[src/rtl/adaptive_threshold.sv]
// Adaptive threshold stage: streams every pixel address once, compares each
// original pixel with (local mean - OFFSET) and writes a binary 0/255 image.
// One pixel per clock; a two-stage pipeline follows the 1-cycle memory latency.
module adaptive_threshold #(
  parameter int WIDTH_BITS  = 7,
  parameter int HEIGHT_BITS = 7,
  parameter int WIDTH       = 2 ** WIDTH_BITS,
  parameter int HEIGHT      = 2 ** HEIGHT_BITS,
  parameter int OFFSET      = 8,
  parameter int INVERT      = 0
) (
  input  logic                             clock,
  input  logic                             reset,
  input  logic                             start,
  output logic [WIDTH_BITS-1:0]            oReadCol,
  output logic [HEIGHT_BITS-1:0]           oReadRow,
  input  logic [7:0]                       iImageData,
  input  logic [7:0]                       iMeanData,
  output logic [WIDTH_BITS-1:0]            oResultCol,
  output logic [HEIGHT_BITS-1:0]           oResultRow,
  output logic [7:0]                       oResultData,
  output logic                             oResultWren,
  output logic [WIDTH_BITS+HEIGHT_BITS:0]  oForegroundCount,
  output logic                             busy,
  output logic                             finished
);

  localparam int DATA_W = 8;
  localparam int CMP_W  = DATA_W + 2;
  localparam int PW     = WIDTH_BITS + HEIGHT_BITS;
  localparam int CNT_W  = PW + 1;

  localparam logic [CNT_W-1:0]        N_CNT    = CNT_W'(WIDTH * HEIGHT);
  localparam logic [PW-1:0]           LAST_POS = PW'(WIDTH * HEIGHT - 1);
  localparam logic signed [CMP_W-1:0] OFFSET_S = CMP_W'(OFFSET);
  localparam logic                    INV_B    = (INVERT != 0);

  typedef enum logic [1:0] {
    S_IDLE  = 2'd0,
    S_RUN   = 2'd1,
    S_DRAIN = 2'd2,
    S_DONE  = 2'd3
  } state_t;

  // Foreground test in signed arithmetic so a mean below OFFSET gives a
  // negative threshold instead of wrapping to a large unsigned value.
  function automatic logic is_fg(input logic [DATA_W-1:0] img,
                                 input logic [DATA_W-1:0] mean);
    logic signed [CMP_W-1:0] pix_s;
    logic signed [CMP_W-1:0] thr_s;
    pix_s = $signed({2'b00, img});
    thr_s = $signed({2'b00, mean}) - OFFSET_S;
    return pix_s > thr_s;
  endfunction

  // Foreground count never exceeds the pixel count of one pass.
  function automatic logic [CNT_W-1:0] sat_inc(input logic [CNT_W-1:0] cnt);
    return (cnt >= N_CNT) ? N_CNT : cnt + 1'b1;
  endfunction

  state_t              state_q, state_d;
  logic [PW-1:0]       pos_q, pos_d;
  logic                drain_q, drain_d;
  logic                vld_p1_q, vld_p1_d;
  logic [PW-1:0]       addr_p1_q, addr_p1_d;
  logic                wren_p2_q, wren_p2_d;
  logic [DATA_W-1:0]   data_p2_q, data_p2_d;
  logic [PW-1:0]       addr_p2_q, addr_p2_d;
  logic [CNT_W-1:0]    count_q, count_d;
  logic                busy_q, busy_d;
  logic                finished_q, finished_d;

  // Next-state logic for the sequencer, address counter and both pipeline stages.
  always_comb begin
    state_d    = state_q;
    pos_d      = pos_q;
    drain_d    = drain_q;
    count_d    = count_q;
    data_p2_d  = data_p2_q;
    addr_p2_d  = addr_p2_q;

    // Stage 0 -> 1: the address issued now pairs with memory data next cycle.
    vld_p1_d   = (state_q == S_RUN);
    addr_p1_d  = pos_q;

    // Stage 1 -> 2: memory data is valid; register the binary result.
    wren_p2_d  = vld_p1_q;
    if (vld_p1_q) begin
      addr_p2_d = addr_p1_q;
      if (is_fg(iImageData, iMeanData) ^ INV_B) begin
        data_p2_d = 8'hFF;
        count_d   = sat_inc(count_q);
      end else begin
        data_p2_d = 8'h00;
      end
    end

    case (state_q)
      S_IDLE, S_DONE: begin
        pos_d = '0;
        if (start) begin
          state_d = S_RUN;
          count_d = '0;
        end
      end
      S_RUN: begin
        if (pos_q == LAST_POS) begin
          state_d = S_DRAIN;
          pos_d   = '0;
          drain_d = 1'b0;
        end else begin
          pos_d = pos_q + 1'b1;
        end
      end
      S_DRAIN: begin
        pos_d   = '0;
        drain_d = 1'b1;
        if (drain_q) begin
          state_d = S_DONE;
          drain_d = 1'b0;
        end
      end
      default: state_d = S_IDLE;
    endcase

    busy_d     = (state_d == S_RUN) || (state_d == S_DRAIN);
    finished_d = (state_d == S_DONE);
  end

  // Control state and registered outputs; reset aborts a pass immediately.
  always_ff @(posedge clock or posedge reset) begin
    if (reset) begin
      state_q    <= S_IDLE;
      pos_q      <= '0;
      drain_q    <= 1'b0;
      vld_p1_q   <= 1'b0;
      wren_p2_q  <= 1'b0;
      data_p2_q  <= '0;
      addr_p2_q  <= '0;
      count_q    <= '0;
      busy_q     <= 1'b0;
      finished_q <= 1'b0;
    end else begin
      state_q    <= state_d;
      pos_q      <= pos_d;
      drain_q    <= drain_d;
      vld_p1_q   <= vld_p1_d;
      wren_p2_q  <= wren_p2_d;
      data_p2_q  <= data_p2_d;
      addr_p2_q  <= addr_p2_d;
      count_q    <= count_d;
      busy_q     <= busy_d;
      finished_q <= finished_d;
    end
  end

  // Stage-1 address delay; qualified by vld_p1_q so it needs no reset.
  always_ff @(posedge clock) begin
    addr_p1_q <= addr_p1_d;
  end

  assign oReadCol         = pos_q[WIDTH_BITS-1:0];
  assign oReadRow         = pos_q[PW-1:WIDTH_BITS];
  assign oResultCol       = addr_p2_q[WIDTH_BITS-1:0];
  assign oResultRow       = addr_p2_q[PW-1:WIDTH_BITS];
  assign oResultData      = data_p2_q;
  assign oResultWren      = wren_p2_q;
  assign oForegroundCount = count_q;
  assign busy             = busy_q;
  assign finished         = finished_q;

endmodule

[config.mk]
export PLATFORM = asap7
export DESIGN_NAME = adaptive_threshold
export DESIGN_NICKNAME = d
export VERILOG_FILES = /design/src/rtl/adaptive_threshold.sv
export SDC_FILE = /design/constraint.sdc
export NUM_CORES = 1
export LEC_CHECK = 0
export CAP_MARGIN = 20
export CORE_ASPECT_RATIO = 1.25
export CORE_UTILIZATION = 50
export CORNER = WC
export DETAILED_ROUTE_END_ITERATION = 8
export DONT_BUFFER_PORTS = 1
export PLACE_DENSITY = 0.67
export SKIP_CTS_REPAIR_TIMING = 1
export SYNTH_ARGS = -nofsm -noshare
export SYNTH_HDL_FRONTEND = slang
export SYNTH_SLANG_ARGS = --single-unit
[constraint.sdc]
# times in ps, capacitances in fF
create_clock -name clock -period 620 [get_ports clock]
set_input_delay 31 -clock clock [delete_from_list [all_inputs] [get_ports clock]]
set_output_delay 31 -clock clock [all_outputs]
set_load 1 [all_outputs]
[asap7_excerpts/config.mk]
# Some lines of asap7/config.mk
# A value set with ?= is a default, which the design's own settings replace.
export DONT_USE_CELLS          = *x1p*_ASAP7* *xp*_ASAP7*
export DONT_USE_CELLS          += SDF* ICG*
export PLACE_DENSITY ?= 0.60
export MIN_ROUTING_LAYER       ?= M2
export MIN_CLK_ROUTING_LAYER   ?= M4
export MAX_ROUTING_LAYER       ?= M7
[asap7_excerpts/tech.lef]
# Some lines of asap7/lef/asap7_tech_1x_201209.lef
LAYER M1
  TYPE ROUTING ;
  DIRECTION VERTICAL ;
  PITCH 0.036 ;
  WIDTH 0.018 ;
END M1
LAYER M2
  TYPE ROUTING ;
  DIRECTION HORIZONTAL ;
  WIDTH 0.018 ;
  PITCH 0.045 0.036 ;
END M2
LAYER M3
  TYPE ROUTING ;
  DIRECTION VERTICAL ;
  PITCH 0.036 ;
  WIDTH 0.018 ;
END M3
LAYER M4
  TYPE ROUTING ;
  DIRECTION HORIZONTAL ;
  PITCH 0.048 ;
  WIDTH 0.024 ;
END M4
LAYER M5
  TYPE ROUTING ;
  DIRECTION VERTICAL ;
  PITCH 0.048 ;
  WIDTH 0.024 ;
END M5
LAYER M6
  TYPE ROUTING ;
  DIRECTION HORIZONTAL ;
  PITCH 0.064 ;
  WIDTH 0.032 ;
END M6
LAYER M7
  TYPE ROUTING ;
  DIRECTION VERTICAL ;
  PITCH 0.064 ;
  WIDTH 0.032 ;
  TYPE ROUTING ;
  DIRECTION VERTICAL ;
END M7
# Some lines of asap7/lef/asap7sc7p5t_28_R_1x_220121a.lef
SITE asap7sc7p5t
  CLASS CORE ;
  SIZE 0.054 BY 0.270 ;
END asap7sc7p5t
[asap7_excerpts/setRC.tcl]
# Some lines of asap7/setRC.tcl
# kohm/um and fF/um, for estimates until the routed wires are extracted.
set_layer_rc -layer M2 -resistance 4.62311E-02 -capacitance 1.84542E-01
set_layer_rc -layer M3 -resistance 3.63251E-02 -capacitance 1.53955E-01
set_layer_rc -layer M4 -resistance 2.03083E-02 -capacitance 1.89434E-01
set_layer_rc -layer M5 -resistance 1.93005E-02 -capacitance 1.71593E-01
set_layer_rc -layer M6 -resistance 1.18619E-02 -capacitance 1.76146E-01
set_layer_rc -layer M7 -resistance 1.25311E-02 -capacitance 1.47030E-01
set_wire_rc -signal -resistance 3.23151E-02 -capacitance 1.73323E-01
set_wire_rc -clock -resistance 5.13971E-02 -capacitance 1.44549E-01
[asap7_excerpts/cells.lib]
/* Excerpt of the cell library that the flow read, with its values unchanged. It holds, for a
   selection of cell families, the type with the most total area after synthesis (run 1). It also
   covers part of the worst setup path after layout (run 1). Delay tables are given for some arcs of
   that path, cut to the rows and columns near its slews and loads. Units and nominal conditions,
   the same in each file, are given once. Other cells, attributes and tables are omitted. */
/* asap7/lib/NLDM/asap7sc7p5t_INVBUF_RVT_SS_nldm_220122.lib.gz */
library (asap7sc7p5t_INVBUF_RVT_SS_nldm_211120) {
  delay_model : table_lookup;
  capacitive_load_unit (1,ff);
  leakage_power_unit : "1pW";
  time_unit : "1ps";
  voltage_unit : "1V";
  input_threshold_pct_fall : 50;
  input_threshold_pct_rise : 50;
  nom_temperature : 100;
  nom_voltage : 0.63;
  output_threshold_pct_fall : 50;
  output_threshold_pct_rise : 50;
  slew_lower_threshold_pct_fall : 10;
  slew_lower_threshold_pct_rise : 10;
  slew_upper_threshold_pct_fall : 90;
  slew_upper_threshold_pct_rise : 90;
  operating_conditions (PVT_0P63V_100C) {
    process : 1;
    temperature : 100;
    voltage : 0.63;
  }
  lu_table_template (delay_template_7x7_x1) {
    variable_1 : input_net_transition;
    variable_2 : total_output_net_capacitance;
  }
  cell (BUFx2_ASAP7_75t_R) {
    area : 0.0729;
    pin (Y) {
      direction : output;
      function : "A";
      timing () {
        related_pin : "A";
        timing_sense : positive_unate;
        timing_type : combinational;
        cell_rise (delay_template_7x7_x1) {
          index_1 ("20, 40, 80");
          index_2 ("1.44, 2.88, 5.76");
          values ( \
            "29.897, 35.1704, 44.8399", \
            "36.702, 41.9959, 51.6744", \
            "46.8935, 52.3365, 62.1418" \
          );
        }
      }
    }
    pin (A) {
      direction : input;
      capacitance : 0.5065;
    }
  }
  cell (INVx1_ASAP7_75t_R) {
    area : 0.04374;
    leakage_power () {
      value : 707.158;
    }
    pin (Y) {
      direction : output;
      function : "!A";
    }
    pin (A) {
      direction : input;
      capacitance : 0.578766;
    }
  }
}
/* asap7/lib/NLDM/asap7sc7p5t_OA_RVT_SS_nldm_211120.lib.gz */
library (asap7sc7p5t_OA_RVT_SS_nldm_211120) {
  cell (OA21x2_ASAP7_75t_R) {
    area : 0.10206;
    leakage_power () {
      value : 2495.68;
    }
    pin (Y) {
      direction : output;
      function : "(A1 * B) + (A2 * B)";
    }
    pin (A1) {
      direction : input;
      capacitance : 0.513005;
    }
    pin (A2) {
      direction : input;
      capacitance : 0.542924;
    }
    pin (B) {
      direction : input;
      capacitance : 0.531608;
    }
  }
}
/* asap7/lib/NLDM/asap7sc7p5t_SEQ_RVT_SS_nldm_220123.lib */
library (asap7sc7p5t_SEQ_RVT_SS_nldm_220123) {
  lu_table_template (delay_template_7x7) {
    variable_1 : input_net_transition;
    variable_2 : total_output_net_capacitance;
  }
  cell (DFFASRHQNx1_ASAP7_75t_R) {
    area : 0.37908;
    leakage_power () {
      value : 4004.39;
    }
    pin (QN) {
      direction : output;
      function : "IQN";
      timing () {
        related_pin : "CLK";
        timing_sense : non_unate;
        timing_type : rising_edge;
        cell_fall (delay_template_7x7) {
          index_1 ("20, 40");
          index_2 ("0.72, 1.44, 2.88, 5.76");
          values ( \
            "85.879, 95.2297, 109.433, 129.978", \
            "92.7843, 102.134, 116.347, 136.878" \
          );
        }
      }
    }
    pin (CLK) {
      direction : input;
      capacitance : 0.433982;
    }
    pin (D) {
      direction : input;
      capacitance : 0.527811;
    }
    pin (RESETN) {
      direction : input;
      capacitance : 0.704025;
    }
    pin (SETN) {
      direction : input;
      capacitance : 1.02641;
    }
    ff (IQN,IQNN) {
      clear : "!SETN";
      clocked_on : "CLK";
      next_state : "!D";
      preset : "!RESETN";
    }
  }
}
/* asap7/lib/NLDM/asap7sc7p5t_SIMPLE_RVT_SS_nldm_211120.lib.gz */
library (asap7sc7p5t_SIMPLE_RVT_SS_nldm_211120) {
  lu_table_template (delay_template_7x7_x1) {
    variable_1 : input_net_transition;
    variable_2 : total_output_net_capacitance;
  }
  cell (AND3x1_ASAP7_75t_R) {
    area : 0.08748;
    leakage_power () {
      value : 1507.8;
    }
    pin (Y) {
      direction : output;
      function : "(A * B * C)";
    }
    pin (A) {
      direction : input;
      capacitance : 0.548668;
    }
    pin (B) {
      direction : input;
      capacitance : 0.511133;
    }
    pin (C) {
      direction : input;
      capacitance : 0.510343;
    }
  }
  cell (NAND2x1_ASAP7_75t_R) {
    area : 0.08748;
    leakage_power () {
      value : 1019.9;
    }
    pin (Y) {
      direction : output;
      function : "(!A) + (!B)";
      timing () {
        related_pin : "A";
        timing_sense : negative_unate;
        timing_type : combinational;
        cell_rise (delay_template_7x7_x1) {
          index_1 ("20, 40, 80");
          index_2 ("0.72, 1.44");
          values ( \
            "20.3222, 25.1208", \
            "27.0473, 32.5429", \
            "36.5192, 44.0199" \
          );
        }
      }
    }
    pin (A) {
      direction : input;
      capacitance : 0.924899;
    }
    pin (B) {
      direction : input;
      capacitance : 0.924444;
    }
  }
  cell (OR3x1_ASAP7_75t_R) {
    area : 0.08748;
    pin (Y) {
      direction : output;
      function : "(A) + (B) + (C)";
      timing () {
        related_pin : "C";
        timing_sense : positive_unate;
        timing_type : combinational;
        cell_fall (delay_template_7x7_x1) {
          index_1 ("10, 20, 40, 80");
          index_2 ("0.72, 1.44, 2.88, 5.76");
          values ( \
            "44.2832, 49.8127, 58.8612, 74.3498", \
            "46.2898, 51.8108, 60.8392, 76.32", \
            "49.9615, 55.4759, 64.4735, 79.9924", \
            "55.8616, 61.5917, 70.8082, 86.4769" \
          );
        }
      }
    }
    pin (A) {
      direction : input;
      capacitance : 0.549179;
    }
    pin (B) {
      direction : input;
      capacitance : 0.510903;
    }
    pin (C) {
      direction : input;
      capacitance : 0.511424;
    }
  }
  cell (OR4x2_ASAP7_75t_R) {
    area : 0.11664;
    pin (Y) {
      direction : output;
      function : "(A) + (B) + (C) + (D)";
      timing () {
        related_pin : "D";
        timing_sense : positive_unate;
        timing_type : combinational;
        cell_fall (delay_template_7x7_x1) {
          index_1 ("10, 20, 40");
          index_2 ("1.44, 2.88, 5.76");
          values ( \
            "71.624, 78.9648, 90.3774", \
            "73.4772, 80.8113, 92.2387", \
            "76.6052, 83.9316, 95.3649" \
          );
        }
      }
    }
    pin (A) {
      direction : input;
      capacitance : 0.552405;
    }
    pin (B) {
      direction : input;
      capacitance : 0.507768;
    }
    pin (C) {
      direction : input;
      capacitance : 0.505396;
    }
    pin (D) {
      direction : input;
      capacitance : 0.523285;
    }
  }
  cell (OR5x2_ASAP7_75t_R) {
    area : 0.13122;
    pin (Y) {
      direction : output;
      function : "(A) + (B) + (C) + (D) + (E)";
      timing () {
        related_pin : "D";
        timing_sense : positive_unate;
        timing_type : combinational;
        cell_fall (delay_template_7x7_x1) {
          index_1 ("40, 80");
          index_2 ("1.44, 2.88");
          values ( \
            "91.9698, 100.117", \
            "97.7525, 105.874" \
          );
        }
      }
    }
    pin (A) {
      direction : input;
      capacitance : 0.482378;
    }
    pin (B) {
      direction : input;
      capacitance : 0.432073;
    }
    pin (C) {
      direction : input;
      capacitance : 0.430421;
    }
    pin (D) {
      direction : input;
      capacitance : 0.432765;
    }
    pin (E) {
      direction : input;
      capacitance : 0.470521;
    }
  }
}
# After elaboration in Yosys (flattened, before gate mapping)
# Index checks and enable logic that the tools add are counted.
[totals]
regBits = 72
in_bits = 19
elab_cells = 45
[classes]
add_sub_neg = 3
magnitude_cmp = 2
n_eq_ne = 8
mux = 15
reduce_logical = 6
[ops]
columns = ["op", "n"]
rows = [
  ["15-bit two-way mux", 5],
  ["14-bit one-hot mux with 2 select lines", 1],
  ["15-bit by 1-bit adder with 15-bit output (second input constant)", 1],
  ["15-bit >= comparator (second input constant)", 1],
  ["14-bit by 1-bit adder with 14-bit output (second input constant)", 1],
  ["14-bit equality test (second input constant)", 1],
  ["14-bit two-way mux", 1],
  ["9-bit > comparator", 1],
  ["8-bit by 4-bit subtractor with 9-bit output (second input constant)", 1],
  ["2-bit equality test (second input constant)", 4],
  ["8-bit two-way mux", 1],
  ["2-bit two-way mux", 3],
  ["2-bit one-hot mux with 3 select lines", 1],
  ["2-bit by 1-bit equality test with 1-bit output (second input constant)", 2],
  ["3-bit OR reduction", 1],
  ["2-bit logical NOT", 1],
  ["1-bit two-way mux", 2],
  ["2-bit by 1-bit != test with 1-bit output (second input constant)", 1],
  ["1-bit one-hot mux with 2 select lines", 1],
  ["2-bit AND reduction", 1],
  ["2-bit nonzero test", 1],
  ["2-bit OR reduction", 1],
  ["1-bit logical OR", 1],
]

# Longest topological paths before layout
# Gate-level depths: netlist (run 1).
[depth]
depth_word = 6
mapped_depth = 11

# Worst setup path before layout (run 1)
# No wires, ideal clock.
[synth_timing]
path_type = "reg-to-reg"
from = "register pos_q[3] (netlist: addr_p1_d[3])"
to = "register state_q[0]"
arrival_time_ps = 588.2
setup_slack_ps = 21.2
stages_incl_launch_ff = 9
path_buffers = 1
period_less_slack_ps = 598.8
cell_sequence = "DFFASRHQNx1 > OR5x2 > OR4x2 > OR2x2 > OR3x1 > OR3x1 > OR3x1 > OA211x2 > BUFx6f"
[synth_between]
elab_chain_len = 3
[synth_rtl]
columns = ["item", "line", "text"]
rows = [
  ["from (decl)", "62", "logic [PW-1:0] pos_q, pos_d;"],
  ["from (signal assigned)", "145", "pos_q <= pos_d;"],
  ["14-bit equality test", "107", "if (pos_q == LAST_POS) begin"],
  ["2-bit two-way mux", "107", ""],
  ["2-bit one-hot mux with 3 select lines", "98", "case (state_q)"],
  ["net state_d[0]", "61", "state_t state_q, state_d;"],
  ["to (signal assigned)", "144", "state_q <= state_d;"],
  ["to (decl)", "61", ""],
]
# The timed path passes the listed nets, and every way through them passes these cells.
# A chain may end at the register's enable or synchronous reset.

# Worst setup path after layout (run 1)
[layout_timing]
from = "register pos_q[3] (netlist: addr_p1_d[3])"
to = "register state_q[1]"
# The elaborated chain is that of the path after synthesis.

# Use of the excerpt's cells after synthesis (run 1)
[synth_cells_by_type]
columns = ["cell_type", "n", "total_area_um2"]
rows = [
  ["DFFASRHQNx1", 51, 19.333],
  ["NAND2x1", 35, 3.062],
  ["INVx1", 68, 2.974],
  ["OA21x2", 21, 2.143],
  ["AND3x1", 21, 1.837],
  ["BUFx2", 19, 1.385],
  ["OR3x1", 12, 1.050],
  ["OR5x2", 1, 0.131],
  ["OR4x2", 1, 0.117],
  ["types not in the excerpt (30)", 117, 16.446],
  ["total", 346, 48.478],
]

# Slew, load and delay along the final worst setup path (run 1)
# Extracted parasitics: loads include the wires, and delays are computed at the effective capacitance, not at the whole load.
[layout_launch]
path_type = "reg-to-reg"
launch_clk_at_ps = 88.5
[layout_arcs]
columns = ["cell_type", "pins", "edge_in_out", "wire_delay_in_ps", "in_slew_ps", "fanout", "load_cap_fF", "cell_delay_ps", "out_arrival_ps"]
rows = [
  ["DFFASRHQNx1", "CLK to QN", "rise to fall", 0.0, 30.6, 4, 2.57, 110.0, 198.5],
  ["OR5x2", "D to Y", "fall to fall", 0.1, 57.3, 2, 1.66, 95.7, 294.3],
  ["OR4x2", "D to Y", "fall to fall", 0.3, 33.4, 4, 2.80, 82.4, 377.0],
  ["OR2x2", "B to Y", "fall to fall", 0.3, 35.6, 3, 2.33, 46.8, 424.2],
  ["OR3x1", "C to Y", "fall to fall", 0.2, 23.2, 4, 2.76, 60.5, 484.9],
  ["OR3x1", "C to Y", "fall to fall", 0.3, 40.5, 3, 2.12, 59.7, 544.8],
  ["OR3x1", "B to Y", "fall to fall", 0.2, 34.4, 3, 1.89, 57.0, 602.1],
  ["NAND2x1", "A to Y", "fall to rise", 0.2, 31.4, 1, 0.67, 23.8, 626.0],
  ["BUFx2", "A to Y", "rise to rise", 0.1, 24.1, 1, 0.64, 28.4, 654.5],
]
[layout_capture]
arrival_time_ps = 654.5
t_required_ps = 680.4
setup_slack_ps = 25.9

==> results of run 1 <==
==> per-layer routing <==
metal	share of wire (%)	up-vias	global-route usage, %	routed length, µm
M1	-	1159	-	-
M2	32	1629	13.9	261
M3	50	159	15.2	405
M4	12	48	3.80	96
M5	5.0	0	3.03	40
M6	0	0	0	0
M7	0	-	0	0
==> per-stage QoR <==
stage	instances	util, %	power (W)	cell area [µm²]	hold slack (ps)
2_1_floorplan	396	-	0.000183	50.7	47.1
3_3_place_gp	457	54.5	0.000186	51.5	49.5
3_5_place_dp	457	54.5	0.000187	51.5	49.3
4_1_cts	473	56.4	0.000259	53.3	-51.2
5_1_grt	479	56.9	0.000267	53.7	0.795
6_report	479	56.9	0.000257	53.7	-0.711
==> flip-flops by register name, summed over array words and instances, names as in the netlist <==
name              cells
oForegroundCount     15
drain_q               1
addr_p1_d            14
oResultWren           1
vld_p1_q              1
state_q               2
addr_p1_q            14
finished              1
oResultData           1
addr_p2_q            14
busy                  1
==> cells by family (layout without fill, tap and decap cells) <==
family | Yosys count | count (layout) | synth area share (%)
AOI/OAI and AO/OA | 67 | 67 | 16.5
xor gates and xnor gates | 12 | 12 | 3.97
adders and majority gates | 2 | 2 | 0.541
buffers and inverters | 93 | 96 | 10.3
DFF | 65 | 65 | 48.3
other | 1 | 51 | 0.0902
and+or+nand+nor | 106 | 106 | 20.4
==> cell type report <==
| type | instances | area (µm²) | share of cell area, % |
|---|---|---|---|
| Sequential cell | 65 | 23.4 | 43.6 |
| Multi-Input combinational cell | 187 | 20.0 | 37.3 |
| Inverter | 68 | 3.00 | 5.59 |
| Tap cell | 80 | 2.33 | 4.34 |
| Tie cell | 51 | 2.23 | 4.15 |
| Clock buffer | 15 | 1.76 | 3.28 |
| Timing Repair Buffer | 12 | 0.875 | 1.63 |
| Clock inverter | 1 | 0.0729 | 0.136 |
==> placed cells by master (no fill, tap or decap), types with 3 or more instances in the layout <==
cell and instances:
NAND2x1 35, AND5x1 4, AOI21x1 7, OR4x1 3
OR3x1 12, AND3x1 21, AND2x2 9, INVx1 66
AO21x1 11, NOR2x1 7, TIEHIx1 51, OA21x2 21
BUFx4 9, AND4x1 3, OA211x2 8, OR2x2 3
BUFx2 14, XNOR2x2 10, DFFHQNx1 14, DFFASRHQNx1 51
NAND3x1 3, OAI21x1 6, OA31x2 3
==> worst min-delay path, stage by stage <==
cell and delay (ps):
BUFx2 24, INVx2 14, BUFx2 70
==> power by group <==
part | switching, W | internal [W] | total [W]
clock network | 0.0000326 | 0.0000403 | 0.0000729
logic | 0.0000331 | 0.0000310 | 0.0000644
registers | 0.0000122 | 0.000108 | 0.000120
==> cells in the mapped netlist, drive strengths merged, types with 2 or more instances <==
| cell type | instances |
|---|---|
| INV | 68 |
| DFFASRHQN | 51 |
| NAND2 | 35 |
| BUF | 25 |
| AND3 | 21 |
| OA21 | 21 |
| DFFHQN | 14 |
| OR3 | 12 |
| AO21 | 11 |
| XNOR2 | 10 |
| AND2 | 9 |
| OA211 | 8 |
| AOI21 | 7 |
| NOR2 | 7 |
| OAI21 | 6 |
| OR2 | 5 |
| AND5 | 4 |
| OR4 | 4 |
| AND4 | 3 |
| NAND3 | 3 |
| OA31 | 3 |
| OR5 | 3 |
| AO32 | 2 |
| AOI221 | 2 |
| MAJ | 2 |
| OAI22 | 2 |
| XOR2 | 2 |
==> how the worst max path moves through the flow <==
stage	end	slack (ps)	cells after the start
2_1_floorplan	state_q[0]	21	8
3_3_place_gp	state_q[0]	47	7
3_5_place_dp	state_q[0]	44	7
4_1_cts	state_q[0]	38	7
5_1_grt	state_q[1]	12	8
6_report	state_q[1]	26	8
==> impl_metrics.xml, run 1 <==
<?xml version="1.0" encoding="UTF-8"?>
<metrics>
  <group name="run_status">
    <metric name="result_of_the_run" unit="">finished with violations</metric>
    <metric name="failing_checks" unit="">negative hold slack</metric>
  </group>
  <group name="yosys">
    <metric name="synthesis.instances" unit="">346</metric>
    <metric name="synth-seq-cells" unit="">65</metric>
    <metric name="avg_inst_size_synth" unit="µm²">0.140</metric>
    <metric name="synth_seq_area_share" unit="%">48.3</metric>
    <metric name="async_reset_ff_share" unit="%">78.5</metric>
    <metric name="synth_largest_area_cell" unit="">DFFASRHQNx1</metric>
    <metric name="postSynth.topFlopCell" unit="">DFFASRHQNx1</metric>
    <metric name="synth_top_cells_by_area" unit="">DFFASRHQNx1 (40%), DFFHQNx1 (8.4%), NAND2x1 (6.3%)</metric>
    <metric name="synth_top_cell_area_share" unit="%">39.9</metric>
    <metric name="ys_types" unit="">39</metric>
    <metric name="synth_area" unit="µm²">48.5</metric>
    <metric name="ys.warnings.count" unit="">1</metric>
  </group>
  <group name="place">
    <metric name="place_worst_setup_slack" unit="ps">43.8</metric>
    <metric name="detailed_place_hpwl" unit="µm">607</metric>
    <metric name="numPortBuffers" unit="">0</metric>
    <metric name="gpl.final_weighted_congestion" unit="">0.534</metric>
  </group>
  <group name="layout">
    <metric name="num-nets-final" unit="">413</metric>
    <metric name="insertedDiodeCount" unit="">0</metric>
    <metric name="drive_gt1_share" unit="%">23.3</metric>
    <metric name="filler_cell_count" unit="">494</metric>
    <metric name="area.growth.synth_to_final" unit="%">10.9</metric>
  </group>
  <group name="critical_path">
    <metric name="crit_path_cell_trace" unit="">OR5x2 -&gt; OR4x2 -&gt; OR2x2 -&gt; OR3x1 -&gt; OR3x1 -&gt; OR3x1 -&gt; NAND2x1 -&gt; BUFx2</metric>
    <metric name="crit_path_max_incr_delay" unit="ps">110</metric>
    <metric name="worstSetupEndpointType" unit="">flop</metric>
    <metric name="crit_path_frequent_cell" unit="">OR3x1</metric>
    <metric name="wp_buf_inv" unit="">1</metric>
    <metric name="timing.rr.end" unit="">state_q[1]</metric>
    <metric name="worstPathMaxFanout" unit="">4</metric>
    <metric name="cp-startpoint" unit="">addr_p1_d[3]</metric>
    <metric name="ff2ff_path_depth" unit="">8</metric>
    <metric name="data_arrival_time_of_the_critical_path" unit="ps">655</metric>
    <metric name="worstPathRequired" unit="ps">680</metric>
    <metric name="worstReg2RegStart" unit="">addr_p1_d[3]</metric>
    <metric name="r2r_slack" unit="ps">26</metric>
    <metric name="crit_path_top_delay_cell" unit="">DFFASRHQNx1</metric>
    <metric name="critPathTopFamily" unit="">simple AND/OR/NAND/NOR gates</metric>
    <metric name="critPathLaunchType" unit="">flop</metric>
    <metric name="setup.worst_path.class" unit="">flop to flop</metric>
  </group>
  <group name="floorplanning">
    <metric name="die_h" unit="µm">13.0</metric>
    <metric name="floorplan.die_area" unit="µm²">141</metric>
    <metric name="die_x" unit="µm">10.8</metric>
    <metric name="core.rowCount" unit="">40</metric>
    <metric name="initial_core_utilization" unit="%">51.3</metric>
    <metric name="top_level_ports" unit="">73</metric>
    <metric name="coreArea" unit="µm²">94.5</metric>
  </group>
  <group name="flow_run">
    <metric name="drv.max_cap_violation_count" unit="">0</metric>
  </group>
  <group name="timing">
    <metric name="unrepaired_setup_endpoints_after_global_routing" unit="">false</metric>
    <metric name="timing_hold_violations_final" unit="">2</metric>
    <metric name="layout_worst_path_cycle_share" unit="%">95.8</metric>
    <metric name="finalWorstSetupSlack" unit="ps">25.9</metric>
    <metric name="final_min_period" unit="ps">594</metric>
    <metric name="tightestPinTransition" unit="ps">206</metric>
    <metric name="max_freq" unit="GHz">1.68</metric>
    <metric name="setup_violation_total_in_the_final_timing_report" unit="">0</metric>
    <metric name="finalMaxSlewViolations" unit="">0</metric>
    <metric name="hold_ws" unit="ps">-0.711</metric>
    <metric name="max-slew-margin-rel" unit="%">35.6</metric>
    <metric name="fin_worst_skew" unit="ps">6.98</metric>
    <metric name="setup_tns" unit="ps">0</metric>
  </group>
  <group name="global_routing">
    <metric name="first_global_vias" unit="">2852</metric>
    <metric name="grt-ovfl-total" unit="">0</metric>
    <metric name="grt_max_degree" unit="">33</metric>
    <metric name="wire_length_of_the_first_global_routing_pass" unit="mm">1.29</metric>
    <metric name="global_route.usage.total" unit="%">7.30</metric>
  </group>
  <group name="clock_tree">
    <metric name="clk_transition_reported_paths" unit="ps">33</metric>
    <metric name="worst_skew_pair_latency" unit="ps">90</metric>
    <metric name="clock_tree.htree_level_count" unit="">3</metric>
    <metric name="cts-root-buf" unit="">BUFx4</metric>
    <metric name="cts_max_path_buffers" unit="">2</metric>
    <metric name="cts_tree" unit="">built</metric>
    <metric name="clock_sink_count" unit="">65</metric>
    <metric name="total_cts_buffers" unit="">9</metric>
  </group>
  <group name="detailed_routing">
    <metric name="drt-vias-per-instance" unit="">6.25</metric>
    <metric name="dr.first_iter.drc_count" unit="">57</metric>
    <metric name="first_pass_detailed_route_iteration_total" unit="">4</metric>
    <metric name="drc_errors" unit="">0</metric>
    <metric name="routed_wl" unit="µm">804</metric>
    <metric name="wl_per_cell" unit="µm">1.68</metric>
    <metric name="drt_antenna_net_count" unit="">0</metric>
    <metric name="vias_post_dr" unit="">2995</metric>
  </group>
  <group name="power">
    <metric name="cellLeakagePower" unit="nW">500</metric>
    <metric name="power_density" unit="mW/mm²">4790</metric>
    <metric name="irDropWorstVdd" unit="mV">1.83</metric>
  </group>
  <group name="worst_hold_path">
    <metric name="min_path_type" unit="">input port to asynchronous set/reset pin</metric>
  </group>
</metrics>
Note: power is estimated with default switching activity, not from simulation.
==> inputs of run 2 (changes only) <==
--- a/config.mk
+++ b/config.mk
@@ -7,11 +7,12 @@
 export LEC_CHECK = 0
 export CAP_MARGIN = 20
 export CORE_ASPECT_RATIO = 1.25
-export CORE_UTILIZATION = 50
+export CORE_MARGIN = 0.75
+export CORE_UTILIZATION = 49
 export CORNER = WC
 export DETAILED_ROUTE_END_ITERATION = 8
 export DONT_BUFFER_PORTS = 1
-export PLACE_DENSITY = 0.67
+export PLACE_DENSITY = 0.66
 export SKIP_CTS_REPAIR_TIMING = 1
 export SYNTH_ARGS = -nofsm -noshare
 export SYNTH_HDL_FRONTEND = slang
==> impl_metrics.xml, run 2 (same netlist as run 1, synthesis figures left out) <==
<?xml version="1.0" encoding="UTF-8"?>
<metrics>
  <group name="run_status">
    <metric name="result_of_the_run" unit="">completed</metric>
  </group>
  <group name="critical_path">
    <metric name="data_arrival_time_of_the_critical_path" unit="ps">659</metric>
    <metric name="worstSetupEndpointType" unit="">flop</metric>
    <metric name="worstPathRequired" unit="ps">682</metric>
    <metric name="worstPathMaxFanout" unit="">4</metric>
    <metric name="setup.worst_path.class" unit="">flop to flop</metric>
    <metric name="critPathLaunchType" unit="">flop</metric>
  </group>
  <group name="timing">
    <metric name="layout_worst_path_cycle_share" unit="%">96.2</metric>
    <metric name="hold_ws" unit="ps">8.13</metric>
    <metric name="unrepaired_setup_endpoints_after_global_routing" unit="">false</metric>
    <metric name="tightestPinTransition" unit="ps">209</metric>
    <metric name="max-slew-margin-rel" unit="%">34.7</metric>
    <metric name="setup_tns" unit="ps">0</metric>
    <metric name="timing_hold_violations_final" unit="">0</metric>
    <metric name="max_freq" unit="GHz">1.68</metric>
    <metric name="finalMaxSlewViolations" unit="">0</metric>
    <metric name="setup_violation_total_in_the_final_timing_report" unit="">0</metric>
    <metric name="final_min_period" unit="ps">596</metric>
    <metric name="fin_worst_skew" unit="ps">5.78</metric>
  </group>
  <group name="global_routing">
    <metric name="grt-ovfl-total" unit="">0</metric>
    <metric name="global_route.usage.total" unit="%">7.61</metric>
    <metric name="wire_length_of_the_first_global_routing_pass" unit="mm">1.30</metric>
    <metric name="grt_max_degree" unit="">34</metric>
    <metric name="first_global_vias" unit="">2864</metric>
  </group>
  <group name="clock_tree">
    <metric name="clock_tree.htree_level_count" unit="">3</metric>
    <metric name="clock_sink_count" unit="">65</metric>
    <metric name="worst_skew_pair_latency" unit="ps">91</metric>
    <metric name="total_cts_buffers" unit="">9</metric>
    <metric name="cts_max_path_buffers" unit="">2</metric>
    <metric name="cts_tree" unit="">built</metric>
    <metric name="cts-root-buf" unit="">BUFx4</metric>
    <metric name="clk_transition_reported_paths" unit="ps">34</metric>
  </group>
  <group name="layout">
    <metric name="flip_flop_count_of_the_largest_register_all_copies_and_words_added" unit="">15</metric>
    <metric name="drive_gt1_share" unit="%">23.1</metric>
    <metric name="final_cell_mix" unit="">INVx1 (66), DFFASRHQNx1 (51), TIEHIx1 (51)</metric>
    <metric name="most_common_cell_after_layout_fill_and_taps_aside" unit="">INVx1</metric>
    <metric name="num-nets-final" unit="">412</metric>
    <metric name="insertedDiodeCount" unit="">0</metric>
    <metric name="area.growth.synth_to_final" unit="%">10.9</metric>
  </group>
  <group name="power">
    <metric name="cellLeakagePower" unit="nW">502</metric>
    <metric name="power_density" unit="mW/mm²">4840</metric>
    <metric name="finalPower" unit="W">0.000260</metric>
    <metric name="irDropWorstVdd" unit="mV">1.95</metric>
  </group>
  <group name="detailed_routing">
    <metric name="vias_post_dr" unit="">2995</metric>
    <metric name="routed_wl" unit="µm">781</metric>
    <metric name="drc_errors" unit="">0</metric>
    <metric name="wl_per_cell" unit="µm">1.63</metric>
    <metric name="dr.first_iter.drc_count" unit="">42</metric>
    <metric name="drt-vias-per-instance" unit="">6.27</metric>
    <metric name="first_pass_detailed_route_iteration_total" unit="">2</metric>
    <metric name="drt_antenna_net_count" unit="">0</metric>
  </group>
  <group name="place">
    <metric name="numPortBuffers" unit="">0</metric>
    <metric name="detailed_place_hpwl" unit="µm">594</metric>
    <metric name="gpl.final_weighted_congestion" unit="">0.539</metric>
  </group>
  <group name="flow_run">
    <metric name="drv.max_cap_violation_count" unit="">0</metric>
  </group>
  <group name="floorplanning">
    <metric name="core.rowCount" unit="">40</metric>
    <metric name="die_x" unit="µm">10.4</metric>
    <metric name="top_level_ports" unit="">73</metric>
    <metric name="coreArea" unit="µm²">95.6</metric>
    <metric name="die_h" unit="µm">12.6</metric>
    <metric name="floorplan.die_area" unit="µm²">131</metric>
    <metric name="initial_core_utilization" unit="%">50.7</metric>
  </group>
  <group name="worst_hold_path">
    <metric name="min_path_type" unit="">input port to flop</metric>
  </group>
</metrics>
run 2: cell types whose count changed in the layout (fill, tap and decap cells not counted), sizes merged:
cell  delta
INV      +5
BUF      -6
run 2: final timing paths:
path,slack [ps],cells past startpoint,endpoint,start
max,24,8,state_q[1],addr_p1_d[3]
min,8,4,finished,start
max reg2reg,24,8,state_q[1],addr_p1_d[3]
min reg2reg,79,2,addr_p2_q[8],addr_p1_q[8]
max in group asynchronous,523,4,addr_p2_q[2],reset
min in group asynchronous,19,4,addr_p1_d[12],reset
run 2: power by group:
group	switching, W	internal, W
registers	0.0000127	0.000108
logic	0.0000322	0.0000303
clock network	0.0000392	0.0000377
run 2: per-stage QoR:
step,cell area [µm²],std cells,util (%),setup slack (ps)
2_1_floorplan,50.7,396,-,21.2
3_3_place_gp,51.3,455,53.7,47.5
3_5_place_dp,51.3,455,53.7,38.4
4_1_cts,53.3,471,55.7,33.4
5_1_grt,53.8,478,56.2,6.18
6_report,53.8,478,56.2,23.5
run 2: cell type report:
class / count / area (µm²)
Clock buffer: 10 / 1.36
Tap cell: 80 / 2.33
Inverter: 68 / 3.00
Clock inverter: 6 / 0.583
Sequential cell: 65 / 23.4
Multi-Input combinational cell: 187 / 20.0
Fill cell: 533 / 41.9
Timing Repair Buffer: 11 / 0.802
Tie cell: 51 / 2.23
run 2: routing by layer:
metal	routed length, µm	share of wire [%]	global-route usage [%]
M5	32	4.1	2.84
M4	88	11	3.85
M6	0	0	0
M7	0	0	0
M2	263	34	15.0
M3	397	51	15.7
run 2: critical path, stage by stage (launching register included):
cell and delay (ps):
DFFASRHQNx1 112, OR5x2 95, OR4x2 82, OR2x2 46, OR3x1 62, OR3x1 61
OR3x1 58, NAND2x1 23, BUFx2 28
==> inputs of run 3 (changes only) <==
--- a/config.mk
+++ b/config.mk
@@ -7,7 +7,6 @@
 export LEC_CHECK = 0
 export CAP_MARGIN = 20
 export CORE_ASPECT_RATIO = 1.25
-export CORE_MARGIN = 0.75
 export CORE_UTILIZATION = 49
 export CORNER = WC
 export DETAILED_ROUTE_END_ITERATION = 8
==> impl_metrics.xml, run 3 (same netlist as run 1, synthesis figures left out) <==
<?xml version="1.0" encoding="UTF-8"?>
<metrics>
  <group name="run_status">
    <metric name="result_of_the_run" unit="">completed</metric>
  </group>
  <group name="critical_path">
    <metric name="crit_path_top_delay_cell" unit="">DFFASRHQNx1</metric>
    <metric name="crit_path_max_incr_delay" unit="ps">111</metric>
    <metric name="worstSetupEndpointType" unit="">flop</metric>
    <metric name="worstPathMaxFanout" unit="">4</metric>
    <metric name="setup.worst_path.class" unit="">flop to flop</metric>
    <metric name="critPathLaunchType" unit="">flop</metric>
    <metric name="data_arrival_time_of_the_critical_path" unit="ps">665</metric>
    <metric name="crit_path_frequent_cell" unit="">OR3x1</metric>
    <metric name="crit_path_cell_trace" unit="">OR5x2 -&gt; OR4x2 -&gt; OR2x2 -&gt; OR3x1 -&gt; OR3x1 -&gt; OR3x1 -&gt; OA211x2</metric>
    <metric name="worstPathRequired" unit="ps">705</metric>
  </group>
  <group name="layout">
    <metric name="flip_flop_count_of_the_largest_register_all_copies_and_words_added" unit="">15</metric>
    <metric name="drive_gt1_share" unit="%">22.9</metric>
    <metric name="final_cell_mix" unit="">INVx1 (66), DFFASRHQNx1 (51), TIEHIx1 (51)</metric>
    <metric name="num-nets-final" unit="">411</metric>
    <metric name="area.growth.synth_to_final" unit="%">11.1</metric>
    <metric name="insertedDiodeCount" unit="">0</metric>
    <metric name="filler_cell_count" unit="">513</metric>
    <metric name="most_common_cell_after_layout_fill_and_taps_aside" unit="">INVx1</metric>
  </group>
  <group name="detailed_routing">
    <metric name="drt-vias-per-instance" unit="">6.29</metric>
    <metric name="dr.first_iter.drc_count" unit="">56</metric>
    <metric name="drt_antenna_net_count" unit="">0</metric>
    <metric name="drc_errors" unit="">0</metric>
    <metric name="wl_per_cell" unit="µm">1.68</metric>
    <metric name="first_pass_detailed_route_iteration_total" unit="">3</metric>
    <metric name="vias_post_dr" unit="">2998</metric>
    <metric name="routed_wl" unit="µm">801</metric>
  </group>
  <group name="global_routing">
    <metric name="global_route.usage.total" unit="%">7.06</metric>
    <metric name="first_global_vias" unit="">2828</metric>
    <metric name="grt_max_degree" unit="">38</metric>
    <metric name="wire_length_of_the_first_global_routing_pass" unit="mm">1.31</metric>
    <metric name="grt-ovfl-total" unit="">0</metric>
  </group>
  <group name="clock_tree">
    <metric name="cts_max_path_buffers" unit="">2</metric>
    <metric name="clock_sink_count" unit="">65</metric>
    <metric name="clk_transition_reported_paths" unit="ps">31</metric>
    <metric name="clock_tree.htree_level_count" unit="">3</metric>
    <metric name="cts_tree" unit="">built</metric>
    <metric name="worst_skew_pair_latency" unit="ps">89</metric>
    <metric name="total_cts_buffers" unit="">9</metric>
    <metric name="cts-root-buf" unit="">BUFx4</metric>
  </group>
  <group name="floorplanning">
    <metric name="top_level_ports" unit="">73</metric>
    <metric name="die_x" unit="µm">10.9</metric>
    <metric name="core.rowCount" unit="">40</metric>
    <metric name="initial_core_utilization" unit="%">50.7</metric>
    <metric name="coreArea" unit="µm²">95.6</metric>
    <metric name="die_h" unit="µm">13.1</metric>
    <metric name="floorplan.die_area" unit="µm²">143</metric>
  </group>
  <group name="timing">
    <metric name="hold_ws" unit="ps">12.9</metric>
    <metric name="timing_hold_violations_final" unit="">0</metric>
    <metric name="unrepaired_setup_endpoints_after_global_routing" unit="">false</metric>
    <metric name="setup_tns" unit="ps">0</metric>
    <metric name="finalMaxSlewViolations" unit="">0</metric>
    <metric name="max-slew-margin-rel" unit="%">33.0</metric>
    <metric name="tightestPinTransition" unit="ps">214</metric>
    <metric name="fin_worst_skew" unit="ps">6.69</metric>
    <metric name="setup_violation_total_in_the_final_timing_report" unit="">0</metric>
    <metric name="layout_worst_path_cycle_share" unit="%">93.5</metric>
    <metric name="max_freq" unit="GHz">1.72</metric>
    <metric name="final_min_period" unit="ps">580</metric>
  </group>
  <group name="place">
    <metric name="detailed_place_hpwl" unit="µm">614</metric>
    <metric name="numPortBuffers" unit="">0</metric>
    <metric name="gpl.final_weighted_congestion" unit="">0.522</metric>
  </group>
  <group name="flow_run">
    <metric name="drv.max_cap_violation_count" unit="">0</metric>
  </group>
  <group name="power">
    <metric name="power_density" unit="mW/mm²">4930</metric>
    <metric name="finalPower" unit="W">0.000266</metric>
    <metric name="cellLeakagePower" unit="nW">503</metric>
    <metric name="irDropWorstVdd" unit="mV">2.04</metric>
  </group>
  <group name="worst_hold_path">
    <metric name="min_path_type" unit="">input port to flop</metric>
  </group>
</metrics>
-- run 3: worst max-delay path, delay by kind of cell, from the launching register on --
family	cells	cell delay, ps
flops	1	111
compound gates	1	61
simple gates	6	404
-- run 3: power by group --
| group | total (W) | switching [W] | internal, W |
|---|---|---|---|
| clock network | 0.0000818 | 0.0000323 | 0.0000494 |
| registers | 0.000121 | 0.0000128 | 0.000108 |
| logic | 0.0000632 | 0.0000326 | 0.0000303 |
-- run 3: cell type report --
cell class                      instances  area, µm²  share of cell area (%)
Clock buffer                           16       2.10                    3.90
Inverter                               68       3.00                    5.58
Multi-Input combinational cell        187       20.0                    37.2
Sequential cell                        65       23.4                    43.5
Tap cell                               80       2.33                    4.33
Tie cell                               51       2.23                    4.14
Timing Repair Buffer                   10      0.729                    1.35
-- run 3: metal layers --
metal  part of all wire, %  vias up  global-route usage (%)  wire length [µm]
M4                      11       38                    3.63                90
M6                       0        0                       0                 0
M3                      51      155                    14.6               411
M2                      34     1650                    13.9               272
M7                       0        -                       0                 0
M1                       -     1155                       -                 -
M5                     3.2        0                    2.53                26
-- run 3: path summary, 6_finish.rpt --
kind / to / startpoint / slack (ps) / cells past startpoint
worst max-delay path: state_q[0] / addr_p1_d[3] / 40 / 7
worst min-delay path: finished / start / 13 / 4
worst max register to register: state_q[0] / addr_p1_d[3] / 40 / 7
worst min register to register: addr_p2_q[12] / addr_p1_q[12] / 78 / 2
max in group asynchronous: finished / reset / 443 / 4
min in group asynchronous: addr_p2_q[8] / reset / 19 / 3
-- run 3: metrics by stage --
stage	setup slack, ps	std cells	utilization, %	area, µm²
2_1_floorplan	21.2	396	-	50.7
3_3_place_gp	47.6	455	53.7	51.3
3_5_place_dp	40.8	455	53.7	51.3
4_1_cts	39.0	471	55.9	53.4
5_1_grt	26.1	477	56.3	53.9
6_report	40.3	477	56.3	53.9
